===== src/rtl/tlul_pkg.sv =====
// TL-UL opcode encodings and constants shared by the host port and its helpers.
package tlul_pkg;

  typedef enum logic [2:0] {
    TL_PUT_FULL    = 3'd0,
    TL_PUT_PARTIAL = 3'd1,
    TL_GET         = 3'd4
  } tl_a_op_e;

  typedef enum logic [2:0] {
    TL_ACCESS_ACK      = 3'd0,
    TL_ACCESS_ACK_DATA = 3'd1
  } tl_d_op_e;

  localparam int TL_SIZE_WORD = 2;

  // A word write with every byte enabled is a full put; anything narrower is partial.
  function automatic tl_a_op_e a_opcode_for(input logic write, input logic [3:0] mask);
    if (!write) return TL_GET;
    if (mask == 4'hF) return TL_PUT_FULL;
    return TL_PUT_PARTIAL;
  endfunction

endpackage


===== src/rtl/tlul_source_alloc.sv =====
// Source-ID allocator: tracks in-flight IDs and offers the lowest free one.
module tlul_source_alloc #(
  parameter int RS = 4
) (
  input  logic                 clk,
  input  logic                 rst,
  input  logic                 set_i,
  input  logic                 clr_i,
  input  logic [RS-1:0]        clr_idx_i,
  output logic [RS-1:0]        free_idx_o,
  output logic                 full_o,
  output logic [(1<<RS)-1:0]   inflight_o
);

  localparam int N = 1 << RS;

  logic [N-1:0] inflight_q, inflight_d;

  // Lowest clear bit wins; scanning downward leaves the smallest index last.
  always_comb begin
    free_idx_o = '0;
    for (int i = N - 1; i >= 0; i--) begin
      if (!inflight_q[i]) free_idx_o = RS'(i);
    end
  end

  // Set and clear never hit the same ID: a set bit is never the free index.
  always_comb begin
    inflight_d = inflight_q;
    if (set_i) inflight_d[free_idx_o] = 1'b1;
    if (clr_i) inflight_d[clr_idx_i] = 1'b0;
  end

  // In-flight vector register.
  always_ff @(posedge clk or posedge rst) begin
    if (rst) inflight_q <= '0;
    else     inflight_q <= inflight_d;
  end

  assign full_o     = &inflight_q;
  assign inflight_o = inflight_q;

endmodule


===== src/rtl/tlul_host_port.sv =====
// TL-UL initiator: command/response handshake to A/D channels with tagged outstanding requests.
module tlul_host_port
  import tlul_pkg::*;
#(
  parameter int TL_RS = 4,
  parameter int TL_SZ = 4,
  parameter int TL_AW = 32
) (
  input  logic              host_clock_i,
  input  logic              host_reset_i,
  input  logic              cmd_valid_i,
  output logic              cmd_ready_o,
  input  logic              cmd_write_i,
  input  logic [TL_AW-1:0]  cmd_address_i,
  input  logic [31:0]       cmd_wdata_i,
  input  logic [3:0]        cmd_mask_i,
  output logic [TL_RS-1:0]  cmd_tag_o,
  output logic              rsp_valid_o,
  input  logic              rsp_ready_i,
  output logic [TL_RS-1:0]  rsp_tag_o,
  output logic [31:0]       rsp_rdata_o,
  output logic              rsp_error_o,
  output logic              proto_err_o,
  output logic [2:0]        host_a_opcode,
  output logic [2:0]        host_a_param,
  output logic [TL_SZ-1:0]  host_a_size,
  output logic [TL_RS-1:0]  host_a_source,
  output logic [TL_AW-1:0]  host_a_address,
  output logic [3:0]        host_a_mask,
  output logic [31:0]       host_a_data,
  output logic              host_a_corrupt,
  output logic              host_a_valid,
  input  logic              host_a_ready,
  input  logic [2:0]        host_d_opcode,
  input  logic [1:0]        host_d_param,
  input  logic [TL_SZ-1:0]  host_d_size,
  input  logic [TL_RS-1:0]  host_d_source,
  input  logic              host_d_denied,
  input  logic [31:0]       host_d_data,
  input  logic              host_d_corrupt,
  input  logic              host_d_valid,
  output logic              host_d_ready
);

  localparam int N = 1 << TL_RS;

  logic             a_valid_q, a_valid_d;
  logic [2:0]       a_opcode_q, a_opcode_d;
  logic [TL_RS-1:0] a_source_q, a_source_d;
  logic [TL_AW-1:0] a_address_q, a_address_d;
  logic [3:0]       a_mask_q, a_mask_d;
  logic [31:0]      a_data_q, a_data_d;
  logic             a_sized_q, a_sized_d;

  logic             rsp_valid_q, rsp_valid_d;
  logic [TL_RS-1:0] rsp_tag_q, rsp_tag_d;
  logic [31:0]      rsp_rdata_q, rsp_rdata_d;
  logic             rsp_error_q, rsp_error_d;
  logic             proto_err_q, proto_err_d;

  logic [TL_RS-1:0] free_idx;
  logic             full;
  logic [N-1:0]     inflight;
  logic             cmd_accept, a_fire, d_fire, d_known;
  logic             unused_d_fields;

  assign unused_d_fields = ^{host_d_param, host_d_size, cmd_address_i[1:0]};

  assign cmd_ready_o  = (~a_valid_q | host_a_ready) & ~full;
  assign cmd_tag_o    = free_idx;
  assign cmd_accept   = cmd_valid_i & cmd_ready_o;
  assign a_fire       = a_valid_q & host_a_ready;
  assign host_d_ready = ~rsp_valid_q | rsp_ready_i;
  assign d_fire       = host_d_valid & host_d_ready;
  assign d_known      = inflight[host_d_source];

  tlul_source_alloc #(.RS(TL_RS)) u_alloc (
    .clk        (host_clock_i),
    .rst        (host_reset_i),
    .set_i      (cmd_accept),
    .clr_i      (d_fire & d_known),
    .clr_idx_i  (host_d_source),
    .free_idx_o (free_idx),
    .full_o     (full),
    .inflight_o (inflight)
  );

  // A-channel holding register: loads on accept, drains on fire, frozen while stalled.
  always_comb begin
    a_valid_d   = a_valid_q;
    a_opcode_d  = a_opcode_q;
    a_source_d  = a_source_q;
    a_address_d = a_address_q;
    a_mask_d    = a_mask_q;
    a_data_d    = a_data_q;
    a_sized_d   = a_sized_q;
    if (a_fire) a_valid_d = 1'b0;
    if (cmd_accept) begin
      a_valid_d   = 1'b1;
      a_opcode_d  = a_opcode_for(cmd_write_i, cmd_mask_i);
      a_source_d  = free_idx;
      a_address_d = {cmd_address_i[TL_AW-1:2], 2'b00};
      a_mask_d    = cmd_write_i ? cmd_mask_i : 4'hF;
      a_data_d    = cmd_wdata_i;
      a_sized_d   = 1'b1;
    end
  end

  // Single-entry response register; stray D beats only raise the sticky error.
  always_comb begin
    rsp_valid_d = rsp_valid_q;
    rsp_tag_d   = rsp_tag_q;
    rsp_rdata_d = rsp_rdata_q;
    rsp_error_d = rsp_error_q;
    proto_err_d = proto_err_q;
    if (rsp_valid_q & rsp_ready_i) rsp_valid_d = 1'b0;
    if (d_fire & d_known) begin
      rsp_valid_d = 1'b1;
      rsp_tag_d   = host_d_source;
      rsp_rdata_d = (host_d_opcode == TL_ACCESS_ACK_DATA) ? host_d_data : 32'h0;
      rsp_error_d = host_d_denied | ((host_d_opcode == TL_ACCESS_ACK_DATA) & host_d_corrupt);
    end
    if (d_fire & ~d_known) proto_err_d = 1'b1;
  end

  // State registers for both channels.
  always_ff @(posedge host_clock_i or posedge host_reset_i) begin
    if (host_reset_i) begin
      a_valid_q   <= 1'b0;
      a_opcode_q  <= '0;
      a_source_q  <= '0;
      a_address_q <= '0;
      a_mask_q    <= '0;
      a_data_q    <= '0;
      a_sized_q   <= 1'b0;
      rsp_valid_q <= 1'b0;
      rsp_tag_q   <= '0;
      rsp_rdata_q <= '0;
      rsp_error_q <= 1'b0;
      proto_err_q <= 1'b0;
    end else begin
      a_valid_q   <= a_valid_d;
      a_opcode_q  <= a_opcode_d;
      a_source_q  <= a_source_d;
      a_address_q <= a_address_d;
      a_mask_q    <= a_mask_d;
      a_data_q    <= a_data_d;
      a_sized_q   <= a_sized_d;
      rsp_valid_q <= rsp_valid_d;
      rsp_tag_q   <= rsp_tag_d;
      rsp_rdata_q <= rsp_rdata_d;
      rsp_error_q <= rsp_error_d;
      proto_err_q <= proto_err_d;
    end
  end

  // Size reads as zero out of reset, word-sized once any request has been loaded.
  assign host_a_size    = a_sized_q ? TL_SZ'(TL_SIZE_WORD) : '0;
  assign host_a_valid   = a_valid_q;
  assign host_a_opcode  = a_opcode_q;
  assign host_a_param   = 3'd0;
  assign host_a_source  = a_source_q;
  assign host_a_address = a_address_q;
  assign host_a_mask    = a_mask_q;
  assign host_a_data    = a_data_q;
  assign host_a_corrupt = 1'b0;
  assign rsp_valid_o    = rsp_valid_q;
  assign rsp_tag_o      = rsp_tag_q;
  assign rsp_rdata_o    = rsp_rdata_q;
  assign rsp_error_o    = rsp_error_q;
  assign proto_err_o    = proto_err_q;

endmodule


===== config.mk =====
export PLATFORM = asap7
export DESIGN_NAME = tlul_host_port
export DESIGN_NICKNAME = d
export VERILOG_FILES = /design/src/rtl/tlul_pkg.sv /design/src/rtl/tlul_source_alloc.sv /design/src/rtl/tlul_host_port.sv
export SDC_FILE = /design/constraint.sdc
export NUM_CORES = 1
export LEC_CHECK = 0
export BUFFER_PORTS_ARGS = -buffer_cell BUFx2_ASAP7_75t_R
export CAP_MARGIN = 40
export CORE_ASPECT_RATIO = 0.6
export CORE_MARGIN = 3
export CORE_UTILIZATION = 55
export CORNER = TC
export DETAILED_ROUTE_END_ITERATION = 10
export PLACE_DENSITY = 0.87
export SLEW_MARGIN = 10
export SYNTH_ARGS = -nofsm -noshare
export SYNTH_HDL_FRONTEND = slang
export SYNTH_SLANG_ARGS = --single-unit

===== constraint.sdc =====
# times in ps, capacitances in fF
create_clock -name host_clock_i -period 1200 [get_ports host_clock_i]
set_input_delay 240 -clock host_clock_i [delete_from_list [all_inputs] [get_ports host_clock_i]]
set_output_delay 240 -clock host_clock_i [all_outputs]
set_load 2 [all_outputs]

### After elaboration in Yosys (flattened, before gate mapping)

Index checks and enable logic that the tools add are counted.
W data, S select, Z words.

| word-level totals | value |
|---|---|
| register bits | 130 |
| input bits | 122 |

| operators by class | value |
|---|---|
| magnitude comparators | 4 |
| eq/ne operators | 2 |
| mux-type cells | 40 |
| bitwise gates (word level) | 18 |
| reduce and logical (&&, ||, !) cells | 5 |

Operator list:

| cell | number |
|---|---|
| $mux W4 | 17 |
| $mux W16 | 2 |
| $mux W32 | 1 |
| $and A16 B16 Y16 | 1 |
| $not A16 Y16 | 1 |
| $or A16 B16 Y16 | 1 |
| $reduce_and A16 Y1 | 1 |
| $mux W1 | 12 |
| $mux W3 | 4 |
| $lt A4 B5 Y1 const B | 2 |
| $and A1 B1 Y1 | 8 |
| $demux W1 S4 | 2 |
| $ge A4 B1 Y1 const B | 2 |
| $bmux W1 S4 | 1 |
| $eq A4 B4 Y1 const B | 1 |
| $not A1 Y1 | 4 |
| $reduce_bool A2 Y1 | 2 |
| $eq A3 B1 Y1 const B | 1 |
| $or A1 B1 Y1 | 3 |
| $logic_and A1 B1 Y1 | 2 |
| $mux W2 | 1 |

### Logic depth before layout (Yosys ltp)

Gate-level depths: netlist (run 1).

| depth | value |
|---|---|
| depth in word-level cells | 24 |
| depth in mapped cells | 11 |
| gate-level depth less buffers | 8 |

### Cells and area by module

Synthesis (run 1) repeated with hierarchy kept, for this count alone.

| second synthesis, totals | value |
|---|---|
| cell total of the unflattened synthesis | 716 |
| area total of the unflattened synthesis | 97.846 µm² |

Modules (own cells, without submodules):

| module | times used | cells an instance | area an instance (µm²) |
|---|---|---|---|
| tlul_host_port | 1 | 570 | 79.971 |
| tlul_source_alloc | 1 | 146 | 17.875 |

### Worst setup path before layout (run 1)

OpenSTA, ideal clock, no wires.

| path | value |
|---|---|
| path kind | input -> output |
| from | input rsp_ready_i |
| to | output host_d_ready |
| arrival time | 287.0 ps |
| data required time | 960.0 ps |
| slack | 673.0 ps |
| cell stages on the path | 2 |
| buffers on the path | 1 |
| path through | OR2x2 BUFx2 |

| on the way | value |
|---|---|
| word-level cells in the longest chain between the ends | 1 |

Ends and longest elaborated chain:

| item | RTL line | source |
|---|---|---|
| from (decl) | tlul_host_port.sv:19 | `input logic rsp_ready_i,` |
| $or A1 B1 Y1 | tlul_host_port.sv:73 | `assign host_d_ready = ~rsp_valid_q \| rsp_ready_i;` |
| to (decl) | tlul_host_port.sv:42 | `output logic host_d_ready` |

Every way passes these cells.

### Worst setup path after layout (run 1)

| path | value |
|---|---|
| from | register u_alloc.inflight_q[5] (netlist: u_alloc.inflight_o[5]) |
| to | output cmd_tag_o[0] |

| on the way | value |
|---|---|
| word-level cells in the longest chain between the ends | 6 |

Ends and longest elaborated chain:

| item | RTL line | source |
|---|---|---|
| from (decl) | tlul_source_alloc.sv:17 | `logic [N-1:0] inflight_q, inflight_d;` |
| from (signal assigned) | tlul_source_alloc.sv:37 | `else inflight_q <= inflight_d;` |
| $mux W4 (6 in series) | tlul_source_alloc.sv:23 | `if (!inflight_q[i]) free_idx_o = RS'(i);` |
| to (decl) | tlul_host_port.sv:17 | `output logic [TL_RS-1:0] cmd_tag_o,` |

Every way passes these cells.

==> results of run 1 <==
## metrics by stage
| step | instances | power, mW | hold slack [ps] | area [sq um] | util, % |
|---|---|---|---|---|---|
| 3_5_place_dp | 1056 | 0.306 | 56.1 | 114 | 70.3 |
| 6_report | 1090 | 0.429 | 55.2 | 119 | 73.9 |
| 4_1_cts | 1088 | 0.430 | 55.7 | 119 | 73.5 |
| 3_3_place_gp | 1055 | 0.304 | 55.7 | 113 | 70.1 |
| 5_1_grt | 1090 | 0.444 | 57.2 | 119 | 73.9 |
| 2_1_floorplan | 792 | 0.265 | 53.6 | 97.7 | - |
## cells in the mapped netlist
library cell  number  area share [%]
AOI22x1           10             1.6
BUFx2             37             2.9
TIEHIx1            1           0.048
DFFASRHQNx1      129              53
AND4x2             1            0.13
OA21x2            78             8.7
BUFx12f            2            0.57
AO21x2            30             3.3
NAND3x1            1            0.17
INVx1            143             6.8
AND4x1             1            0.11
AND3x2             2            0.22
OR5x1              1            0.13
AND2x2             5            0.48
OR3x1             12             1.1
AO21x1            13             1.2
NOR2x1             8            0.76
TIELOx1            1           0.048
OR4x1              8            0.89
AOI21x1           12             1.5
NAND2x1           22             2.1
AND3x1            46             4.4
INVx2              1           0.064
BUFx3              5            0.48
BUFx6f             2            0.32
OA211x2           11             1.4
OAI21x1            5            0.64
OR2x2             68             6.5
## cell type report
class | instances | share of cell area [%]
well taps | 72 | 1.76
tie cells | 139 | 5.09
clock buffers | 19 | 2.94
inverters | 144 | 5.31
flip-flops and latches | 129 | 40.9
repair buffers | 240 | 15.3
multi-input cells | 334 | 27.2
clock inverters | 13 | 1.43
## registers in the layout (all words and copies together) (netlist names), 2 cells and up
name,count
rsp_tag_o,4
host_a_source,4
host_a_opcode,2
u_alloc.inflight_o,16
rsp_rdata_o,32
host_a_mask,4
host_a_address,30
host_a_data,32
## layer usage
layer	routed length (um)	global-route usage [%]	share of wire, %
M5	237	4.79	9.2
M7	0	0	0
M4	482	5.84	19
M6	0	0	0
M3	1030	13.6	40
M2	814	17.3	32
## logic make-up (layout without fill, tap and decap cells)
logic type,after synthesis,after routing,synth area share (%)
buf+inv,190,416,11.2
flops,129,129,53.3
simple gates,175,175,17.0
other cells,2,139,0.0954
compound gates,159,159,18.4
## cells in the final DEF, fill, tap and decap left out, drive strengths merged
master	n
OA211	11
OR2	68
TIELO	10
INV	155
TIEHI	129
CKINVDC	2
AND4	2
AOI22	10
AOI21	12
NOR2	8
NAND2	22
BUF	259
NAND3	1
OA21	78
OAI21	5
AO21	43
OR4	8
DFFASRHQN	129
AND3	48
OR3	12
AND2	5
OR5	1
## worst max-delay path: cells and delay by family, from the launching register on
family / cells / cell delay (ps)
AO/OA/AOI/OAI: 3 / 88
buffers and inverters: 3 / 87
flip-flops: 1 / 82
AND/OR/NAND/NOR: 1 / 31
## power groups by stage
stage,combinational [mW],clock [mW],sequential [mW]
after floorplan,0.113,0,0.152
after global placement,0.151,0,0.153
after detailed placement,0.153,0,0.154
after CTS,0.153,0.125,0.152
after global routing,0.162,0.129,0.153
final,0.153,0.124,0.152
## final timing paths
kind                       depth (start not counted)                   from                 end  slack [ps]
setup / recovery                                   7  u_alloc.inflight_o[5]        cmd_tag_o[0]         586
hold / removal                                     1            proto_err_o         proto_err_o          55
setup reg to reg                                   6  u_alloc.inflight_o[0]  host_a_address[20]         765
hold reg to reg                                    1            proto_err_o         proto_err_o          55
max in group asynchronous                          5           host_reset_i    host_a_opcode[0]         819
min in group asynchronous                          2           host_reset_i      host_a_data[3]         180
==> impl_metrics.prom, run 1 <==
# TYPE chip_impl_metric gauge
chip_impl_metric{name="die-area",unit="sq um"} 363
chip_impl_metric{name="n_antenna_cell",unit=""} 0
chip_impl_metric{name="clkLatencyLatePin",unit="ps"} 83
chip_impl_metric{name="dieHeight",unit="um"} 16.0
chip_impl_metric{name="post_cts_hold_buffer_count",unit=""} 0
chip_impl_metric{name="power.internal",unit="mW"} 0.272
chip_impl_metric{name="power.static_leakage",unit="nW"} 87.5
chip_impl_metric{name="netSwitchingPower",unit="mW"} 0.157
chip_impl_metric{name="maxCapViolations",unit=""} 0
chip_impl_info{name="run_status",value="complete, no violations"} 1
chip_impl_metric{name="cp.arrival",unit="ps"} 374
chip_impl_info{name="rsz0062_at_grt",value="false"} 1
chip_impl_metric{name="ys_types",unit=""} 28
chip_impl_metric{name="yosys_warning_count",unit=""} 1
chip_impl_metric{name="area_growth_syn_to_layout",unit="%"} 30.2
chip_impl_metric{name="first_pass_grt_wire_length",unit="um"} 3790
chip_impl_metric{name="design.portCount",unit=""} 251
chip_impl_metric{name="powerDensity",unit="nW/um^2"} 3590
chip_impl_metric{name="combPwrFrac",unit="%"} 35.7
chip_impl_metric{name="track_usage",unit="%"} 8.30
chip_impl_metric{name="cts_made_buffers",unit=""} 17
chip_impl_metric{name="achievable_frequency",unit="GHz"} 1.63
chip_impl_metric{name="drt_wirelength",unit="um"} 2570
chip_impl_metric{name="std_cell_rows",unit=""} 36
chip_impl_metric{name="timing.final.max_slew_violations",unit=""} 0
chip_impl_metric{name="clock_skew",unit="ps"} 5.66
chip_impl_info{name="critical-path-slowest-cell",value="DFFASRHQNx1"} 1
chip_impl_metric{name="wl_per_cell",unit="um"} 2.35
chip_impl_metric{name="max_slew.worst_pin.slew",unit="ps"} 218
chip_impl_metric{name="filler_cell_count",unit=""} 790
chip_impl_metric{name="clkSinkCount",unit=""} 129
chip_impl_metric{name="port_buffers",unit=""} 232
chip_impl_metric{name="power.share.switching",unit="%"} 36.5
chip_impl_metric{name="timing.final.crit_share",unit="%"} 51.1
chip_impl_info{name="kind_of_start_point_of_the_critical_path",value="register"} 1
chip_impl_metric{name="max_slew_margin",unit="%"} 32.0
chip_impl_metric{name="layout-drive-gt1-share",unit="%"} 46.2
chip_impl_metric{name="final_antenna_net_count",unit=""} 0
chip_impl_metric{name="detailed_place_hpwl",unit="um"} 2060
chip_impl_metric{name="synth.yosys.seq_area_share",unit="%"} 53.3
chip_impl_metric{name="timing.setup.tns",unit="ps"} 0
chip_impl_info{name="crit_path_cell_trace",value="INVx1 -> AND3x1 -> OAI21x1 -> OA211x2 -> AOI22x1 -> INVx1 -> BUFx2"} 1
chip_impl_metric{name="finalSetupViolCount",unit=""} 0
chip_impl_metric{name="clk_transition_reported_paths",unit="ps"} 15
chip_impl_info{name="min_path_type",value="reg2reg"} 1
chip_impl_metric{name="multi_input_comb_area",unit="sq um"} 32.5
chip_impl_metric{name="area.sequential",unit="sq um"} 48.9
chip_impl_metric{name="critical_path.max_stage_delay",unit="ps"} 82
chip_impl_metric{name="num-nets-final",unit=""} 1127
chip_impl_info{name="cts.root.buffer_cell",value="BUFx4"} 1
chip_impl_metric{name="h-tree-depth",unit=""} 4
chip_impl_metric{name="vdd_drop_max",unit="mV"} 1.54
chip_impl_metric{name="ys_ff_latch",unit=""} 129
chip_impl_metric{name="post_synth_instance_area",unit="sq um"} 91.7
chip_impl_metric{name="drc",unit=""} 0
chip_impl_metric{name="pre_cts_ws",unit="ps"} 581
chip_impl_metric{name="synthesis.area_per_instance",unit="sq um"} 0.140
chip_impl_metric{name="hold_violations",unit=""} 0
chip_impl_metric{name="worstPathMaxFanout",unit=""} 6
chip_impl_info{name="tritoncts_clock_tree",value="done"} 1
chip_impl_metric{name="worstPathRequired",unit="ps"} 960
chip_impl_metric{name="dr.pass1.iters",unit=""} 4
chip_impl_metric{name="first_global_vias",unit=""} 6470
chip_impl_metric{name="clock_tree.buffer_depth",unit=""} 2
chip_impl_metric{name="placeable_area",unit="sq um"} 162
chip_impl_metric{name="grt.overflow.total",unit=""} 0
chip_impl_metric{name="min_period",unit="ps"} 614
chip_impl_metric{name="start_util",unit="%"} 56.7
chip_impl_info{name="critical_path_class",value="reg2out"} 1
chip_impl_metric{name="grt_max_degree",unit=""} 72
chip_impl_metric{name="netlist_instances",unit=""} 655
chip_impl_info{name="cpMostUsedCell",value="INVx1"} 1
chip_impl_metric{name="fp.dieW",unit="um"} 22.7
chip_impl_metric{name="avgViaCountPerCell",unit=""} 6.60
chip_impl_metric{name="num_vias",unit=""} 7199
chip_impl_metric{name="post-cts-setup-buffer-count",unit=""} 0
chip_impl_metric{name="setup_ws_post_layout",unit="ps"} 586
chip_impl_info{name="timing.critical_path.to_type",value="primary output"} 1
chip_impl_metric{name="pwr-share-clk",unit="%"} 29.0
chip_impl_metric{name="detailedRoute.firstIterationViolations",unit=""} 216
chip_impl_metric{name="total_of_cells_resized_after_clock_tree_synthesis",unit=""} 0
chip_impl_metric{name="finalWeightedCongestion",unit=""} 0.575
chip_impl_metric{name="power.share.sequential",unit="%"} 35.3
Power figures use the tool's default switching activity.
==> run 2: changes to the inputs <==
--- a/config.mk
+++ b/config.mk
@@ -9,10 +9,10 @@
 export CAP_MARGIN = 40
 export CORE_ASPECT_RATIO = 0.6
 export CORE_MARGIN = 3
-export CORE_UTILIZATION = 55
+export CORE_UTILIZATION = 52
 export CORNER = TC
 export DETAILED_ROUTE_END_ITERATION = 10
-export PLACE_DENSITY = 0.87
+export PLACE_DENSITY = 0.83
 export SLEW_MARGIN = 10
 export SYNTH_ARGS = -nofsm -noshare
 export SYNTH_HDL_FRONTEND = slang
==> constraint.sdc (replaced) <==
# times in ps, capacitances in fF
create_clock -name host_clock_i -period 590 [get_ports host_clock_i]
set_input_delay 118 -clock host_clock_i [delete_from_list [all_inputs] [get_ports host_clock_i]]
set_output_delay 118 -clock host_clock_i [all_outputs]
set_load 2 [all_outputs]
==> impl_metrics.prom, run 2 (synthesis results as in run 1) <==
# TYPE chip_impl_metric gauge
chip_impl_metric{name="maxCapViolations",unit=""} 0
chip_impl_metric{name="post_cts_hold_buffer_count",unit=""} 0
chip_impl_metric{name="reg2reg_slack",unit="ps"} 172
chip_impl_metric{name="design.portCount",unit=""} 251
chip_impl_metric{name="timing.setup.tns",unit="ps"} 0
chip_impl_metric{name="fin_cells",unit=""} 1092
chip_impl_metric{name="min_period",unit="ps"} 491
chip_impl_metric{name="std_cell_rows",unit=""} 37
chip_impl_info{name="timing.critical_path.to_type",value="primary output"} 1
chip_impl_metric{name="clk_transition_reported_paths",unit="ps"} 17
chip_impl_metric{name="placeable_area",unit="sq um"} 171
chip_impl_metric{name="area_growth_syn_to_layout",unit="%"} 29.9
chip_impl_metric{name="n_antenna_cell",unit=""} 0
chip_impl_metric{name="layout-drive-gt1-share",unit="%"} 46.2
chip_impl_metric{name="hold_violations",unit=""} 0
chip_impl_info{name="run_status",value="complete, no violations"} 1
chip_impl_metric{name="clkLatencyLatePin",unit="ps"} 84
chip_impl_metric{name="fp.dieW",unit="um"} 23.1
chip_impl_metric{name="first_pass_grt_wire_length",unit="um"} 3780
chip_impl_info{name="layout_commonest_cell",value="BUFx2"} 1
chip_impl_metric{name="num-nets-final",unit=""} 1127
chip_impl_metric{name="filler_cell_count",unit=""} 920
chip_impl_metric{name="worstPathRequired",unit="ps"} 472
chip_impl_metric{name="grt.overflow.total",unit=""} 0
chip_impl_metric{name="dr.pass1.iters",unit=""} 4
chip_impl_metric{name="track_usage",unit="%"} 8.12
chip_impl_metric{name="final_antenna_net_count",unit=""} 0
chip_impl_info{name="rsz0062_at_grt",value="false"} 1
chip_impl_metric{name="start_util",unit="%"} 53.6
chip_impl_metric{name="dieHeight",unit="um"} 16.3
chip_impl_metric{name="detailed_place_hpwl",unit="um"} 2080
chip_impl_metric{name="multi_input_comb_area",unit="sq um"} 32.5
chip_impl_metric{name="finalWeightedCongestion",unit=""} 0.569
chip_impl_metric{name="port_buffers",unit=""} 232
chip_impl_metric{name="achievable_frequency",unit="GHz"} 2.04
chip_impl_metric{name="drc",unit=""} 0
chip_impl_metric{name="cts_made_buffers",unit=""} 17
chip_impl_metric{name="cp.arrival",unit="ps"} 373
chip_impl_metric{name="post-cts-setup-buffer-count",unit=""} 0
chip_impl_metric{name="max_slew_margin",unit="%"} 31.6
chip_impl_metric{name="first_global_vias",unit=""} 6416
chip_impl_metric{name="max_slew.worst_pin.slew",unit="ps"} 219
chip_impl_metric{name="dpl.cell_count",unit=""} 1060
chip_impl_metric{name="clock_tree.buffer_depth",unit=""} 2
chip_impl_metric{name="worstPathMaxFanout",unit=""} 6
chip_impl_info{name="min_path_type",value="in2async"} 1
chip_impl_metric{name="vdd_drop_max",unit="mV"} 2.45
chip_impl_metric{name="drt_wirelength",unit="um"} 2600
chip_impl_metric{name="powerDensity",unit="nW/um^2"} 7330
chip_impl_metric{name="clock_skew",unit="ps"} 6.40
chip_impl_info{name="tritoncts_clock_tree",value="done"} 1
chip_impl_metric{name="die-area",unit="sq um"} 377
chip_impl_metric{name="grt_max_degree",unit=""} 75
chip_impl_metric{name="wl_per_cell",unit="um"} 2.38
chip_impl_metric{name="finalSetupViolCount",unit=""} 0
chip_impl_info{name="kind_of_start_point_of_the_critical_path",value="register"} 1
chip_impl_metric{name="clkSinkCount",unit=""} 129
chip_impl_info{name="layout.cells.most_common_list",value="234 x BUFx2, 142 x INVx1, 129 x DFFASRHQNx1, 129 x TIEHIx1, 78 x OA21x2"} 1
chip_impl_metric{name="avgViaCountPerCell",unit=""} 6.46
chip_impl_metric{name="num_vias",unit=""} 7051
chip_impl_metric{name="h-tree-depth",unit=""} 4
chip_impl_info{name="critical_path_class",value="reg2out"} 1
chip_impl_metric{name="detailedRoute.firstIterationViolations",unit=""} 174
chip_impl_info{name="cts.root.buffer_cell",value="BUFx4"} 1
chip_impl_metric{name="timing.final.crit_share",unit="%"} 83.3
chip_impl_metric{name="power.static_leakage",unit="nW"} 87.2
chip_impl_metric{name="area.sequential",unit="sq um"} 48.9
chip_impl_metric{name="total_of_cells_resized_after_clock_tree_synthesis",unit=""} 0
chip_impl_metric{name="timing.final.max_slew_violations",unit=""} 0
run 2: cell types whose count changed in the layout (fill, tap and decap cells not counted), sizes merged:
cell | previous run | this run
CKINVDC | 2 | 1
INV | 155 | 156
run 2: worst max-delay path, stage by stage, from the launching register on:
cell and delay, ps:
DFFASRHQNx1 83, INVx1 23, AND3x1 31, OAI21x1 16
OA211x2 41, AOI22x1 30, INVx1 31, BUFx2 32
run 2: path summary, 6_finish.rpt:
check                                 startpoint               to  cells after the start
max in group asynchronous           host_reset_i   host_a_mask[1]                      4
hold / removal                      host_reset_i  rsp_rdata_o[13]                      2
setup / recovery           u_alloc.inflight_o[5]     cmd_tag_o[0]                      7
setup reg to reg           u_alloc.inflight_o[2]  rsp_rdata_o[22]                      8
min in group host_clock_i              a_sized_q        a_sized_q                      1
hold reg to reg                        a_sized_q        a_sized_q                      1
run 2: stage by stage:
step                      util [%]  setup WS, ps  cell area [sq um]  total power, mW  hold WS [ps]
after CTS                     69.7          99.4                119            0.878          51.9
final                         69.7          98.7                119            0.873          52.7
after detailed placement      66.7           108                114            0.625          55.7
after floorplan                  -           125               97.7            0.538          53.6
after global routing          69.7          76.6                119            0.905          51.9
after global placement        66.5           110                114            0.621          55.9
run 2: area by class of cell:
| class | count | share of cell area (%) |
|---|---|---|
| well taps | 74 | 1.81 |
| clock inverters | 13 | 1.27 |
| inverters | 144 | 5.32 |
| flip-flops and latches | 129 | 41.0 |
| repair buffers | 240 | 15.2 |
| tie cells | 139 | 5.10 |
| multi-input cells | 334 | 27.3 |
| clock buffers | 19 | 2.95 |
run 2: power breakdown:
part           total [mW]  leakage (nW)  internal, mW  switching, mW
registers           0.308          22.9         0.278         0.0297
clock network       0.254          6.78         0.134          0.119
logic               0.311          57.6         0.141          0.170
run 2: per-layer routing:
| layer | share of wire (%) | GRT usage (%) | wire length [um] |
|---|---|---|---|
| M7 | 0 | 0 | 0 |
| M3 | 41 | 13.7 | 1070 |
| M2 | 32 | 16.3 | 835 |
| M5 | 10 | 5.30 | 271 |
| M4 | 16 | 5.27 | 427 |
| M6 | 0 | 0 | 0 |
==> run 3: changes to the inputs <==
==> constraint.sdc (replaced) <==
# times in ps, capacitances in fF
create_clock -name host_clock_i -period 485 [get_ports host_clock_i]
set_input_delay 97 -clock host_clock_i [delete_from_list [all_inputs] [get_ports host_clock_i]]
set_output_delay 97 -clock host_clock_i [all_outputs]
set_load 2 [all_outputs]
==> impl_metrics.prom, run 3 (synthesis results as in run 1) <==
# TYPE chip_impl_metric gauge
chip_impl_metric{name="clkSinkCount",unit=""} 129
chip_impl_info{name="layout_commonest_cell",value="BUFx2"} 1
chip_impl_metric{name="drt_wirelength",unit="um"} 2560
chip_impl_metric{name="start_util",unit="%"} 53.6
chip_impl_metric{name="num-nets-final",unit=""} 1132
chip_impl_info{name="layout.cells.most_common_list",value="233 x BUFx2, 142 x INVx1, 129 x DFFASRHQNx1, 129 x TIEHIx1, 78 x OA21x2"} 1
chip_impl_metric{name="detailed_place_hpwl",unit="um"} 2060
chip_impl_metric{name="clock_tree.buffer_depth",unit=""} 2
chip_impl_metric{name="drc",unit=""} 0
chip_impl_metric{name="clkLatencyLatePin",unit="ps"} 84
chip_impl_metric{name="timing.final.crit_share",unit="%"} 96.0
chip_impl_metric{name="powerDensity",unit="nW/um^2"} 8990
chip_impl_metric{name="h-tree-depth",unit=""} 4
chip_impl_metric{name="avgViaCountPerCell",unit=""} 6.45
chip_impl_info{name="crit_path_cell_trace",value="INVx1 -> AND3x1 -> OAI21x1 -> OA211x2 -> AOI22x1 -> INVx1 -> BUFx2"} 1
chip_impl_metric{name="port_buffers",unit=""} 232
chip_impl_info{name="run_status",value="complete, no violations"} 1
chip_impl_metric{name="area_growth_syn_to_layout",unit="%"} 30.7
chip_impl_metric{name="finalWeightedCongestion",unit=""} 0.575
chip_impl_metric{name="power.static_leakage",unit="nW"} 88.1
chip_impl_metric{name="die-area",unit="sq um"} 377
chip_impl_metric{name="cp.arrival",unit="ps"} 369
chip_impl_metric{name="fp.dieW",unit="um"} 23.1
chip_impl_metric{name="worstPathRequired",unit="ps"} 388
chip_impl_metric{name="timing.setup.tns",unit="ps"} 0
chip_impl_metric{name="post_cts_hold_buffer_count",unit=""} 0
chip_impl_metric{name="num_vias",unit=""} 7078
chip_impl_metric{name="min_period",unit="ps"} 466
chip_impl_metric{name="power.share.switching",unit="%"} 35.8
chip_impl_metric{name="finalSetupViolCount",unit=""} 0
chip_impl_metric{name="n_antenna_cell",unit=""} 0
chip_impl_info{name="cts.root.buffer_cell",value="BUFx4"} 1
chip_impl_metric{name="timing.critical_path.buf_inv",unit=""} 3
chip_impl_metric{name="reg2reg_slack",unit="ps"} 79
chip_impl_metric{name="clk_transition_reported_paths",unit="ps"} 16
chip_impl_metric{name="layout-drive-gt1-share",unit="%"} 46.4
chip_impl_info{name="critical-path-slowest-cell",value="DFFASRHQNx1"} 1
chip_impl_info{name="rsz0062_at_grt",value="false"} 1
chip_impl_metric{name="maxCapViolations",unit=""} 0
chip_impl_metric{name="detailedRoute.firstIterationViolations",unit=""} 193
chip_impl_metric{name="post-cts-setup-buffer-count",unit=""} 0
chip_impl_metric{name="vdd_drop_max",unit="mV"} 3.51
chip_impl_metric{name="clock_skew",unit="ps"} 5.87
chip_impl_metric{name="max_slew_margin",unit="%"} 51.7
chip_impl_metric{name="std_cell_rows",unit=""} 37
chip_impl_metric{name="placement.cell_area",unit="sq um"} 114
chip_impl_metric{name="pwr-share-clk",unit="%"} 29.7
chip_impl_metric{name="filler_cell_count",unit=""} 906
chip_impl_metric{name="final_util",unit="%"} 70.1
chip_impl_metric{name="grt.overflow.total",unit=""} 0
chip_impl_metric{name="max_slew.worst_pin.slew",unit="ps"} 155
chip_impl_metric{name="wl_per_cell",unit="um"} 2.33
chip_impl_metric{name="power.internal",unit="mW"} 0.692
chip_impl_metric{name="combPwrFrac",unit="%"} 35.6
chip_impl_metric{name="track_usage",unit="%"} 8.00
chip_impl_metric{name="timing.final.max_slew_violations",unit=""} 0
chip_impl_metric{name="achievable_frequency",unit="GHz"} 2.15
chip_impl_metric{name="hold_violations",unit=""} 0
chip_impl_metric{name="worstPathMaxFanout",unit=""} 6
chip_impl_info{name="min_path_type",value="in2async"} 1
chip_impl_info{name="timing.critical_path.to_type",value="primary output"} 1
chip_impl_metric{name="placeable_area",unit="sq um"} 171
chip_impl_info{name="tritoncts_clock_tree",value="done"} 1
chip_impl_metric{name="cts_made_buffers",unit=""} 17
chip_impl_metric{name="power.share.sequential",unit="%"} 34.8
chip_impl_info{name="path_delay_family",value="compound AO/OA/AOI/OAI gates"} 1
chip_impl_metric{name="first_global_vias",unit=""} 6254
chip_impl_info{name="critical_path_class",value="reg2out"} 1
chip_impl_metric{name="final_area",unit="sq um"} 120
chip_impl_metric{name="dr.pass1.iters",unit=""} 4
chip_impl_metric{name="first_pass_grt_wire_length",unit="um"} 3740
chip_impl_metric{name="critical_path.max_stage_delay",unit="ps"} 78
chip_impl_metric{name="dieHeight",unit="um"} 16.3
chip_impl_metric{name="netSwitchingPower",unit="mW"} 0.386
chip_impl_info{name="cpMostUsedCell",value="INVx1"} 1
chip_impl_metric{name="final_antenna_net_count",unit=""} 0
chip_impl_metric{name="design.portCount",unit=""} 251
chip_impl_metric{name="total_of_cells_resized_after_clock_tree_synthesis",unit=""} 0
chip_impl_metric{name="grt_max_degree",unit=""} 72
chip_impl_info{name="kind_of_start_point_of_the_critical_path",value="register"} 1
run 3: cell count changes in the layout (fill, tap and decap cells not counted):
cell	change
BUFx10	+2
BUFx2	-1
BUFx3	+7
BUFx6f	-2
CKINVDCx5p33	+1
INVx3	+1
INVx4	-4
INVx5	+4
INVx6	-3
run 3: worst paths after layout:
check,startpoint,endpoint,cells past startpoint
setup / recovery,u_alloc.inflight_o[5],cmd_tag_o[0],7
hold / removal,host_reset_i,rsp_rdata_o[19],2
setup reg to reg,u_alloc.inflight_o[0],host_a_data[9],6
hold reg to reg,proto_err_o,proto_err_o,1
max in group asynchronous,host_reset_i,host_a_data[7],4
min in group host_clock_i,host_d_valid,proto_err_o,3
run 3: worst reg2reg max path: cells and delay by family, from the launching register on:
family          cells  stage delay, ps
buf+inv             1              56
compound gates      2             100
flops               1              86
simple gates        3             142
run 3: metal layers:
layer / GRT usage, % / up-vias / share of wire, % / wire length (um)
M3: 13.2 / 570 / 40 / 1020
M1: - / 2619 / - / -
M2: 16.7 / 3703 / 33 / 851
M5: 4.98 / 4 / 11 / 278
M7: 0 / - / 0 / 0
M6: 0 / 0 / 0 / 0
M4: 5.13 / 182 / 16 / 413
run 3: per-stage QoR:
step	power [mW]	worst slack, ps	std cells	hold WS, ps
global placement	0.756	57.2	1061	55.7
finish	1.08	19.5	1097	35.4
floorplan	0.654	40.7	792	53.6
CTS	1.08	12.6	1094	37.3
detailed placement	0.760	54.8	1062	55.6
global route	1.12	2.20	1097	33.3
run 3: power by group through the flow:
| stage | Combinational, mW | Clock [mW] | Sequential, mW |
|---|---|---|---|
| detailed placement | 0.379 | 0 | 0.381 |
| finish | 0.383 | 0.320 | 0.375 |
| global placement | 0.376 | 0 | 0.380 |
| global route | 0.407 | 0.333 | 0.377 |
| CTS | 0.381 | 0.322 | 0.375 |
| floorplan | 0.279 | 0 | 0.376 |
run 3: layout make-up:
class                      count  area (sq um)  area share, %
timing repair buffer         245          18.5           15.4
tie                          139          6.08           5.07
clock buffer                  20          3.85           3.21
clock inverter                12          1.62           1.35
sequential                   129          48.9           40.8
multi-input combinational    334          32.5           27.1
tap                           74          2.16           1.80
inverter                     144          6.34           5.29
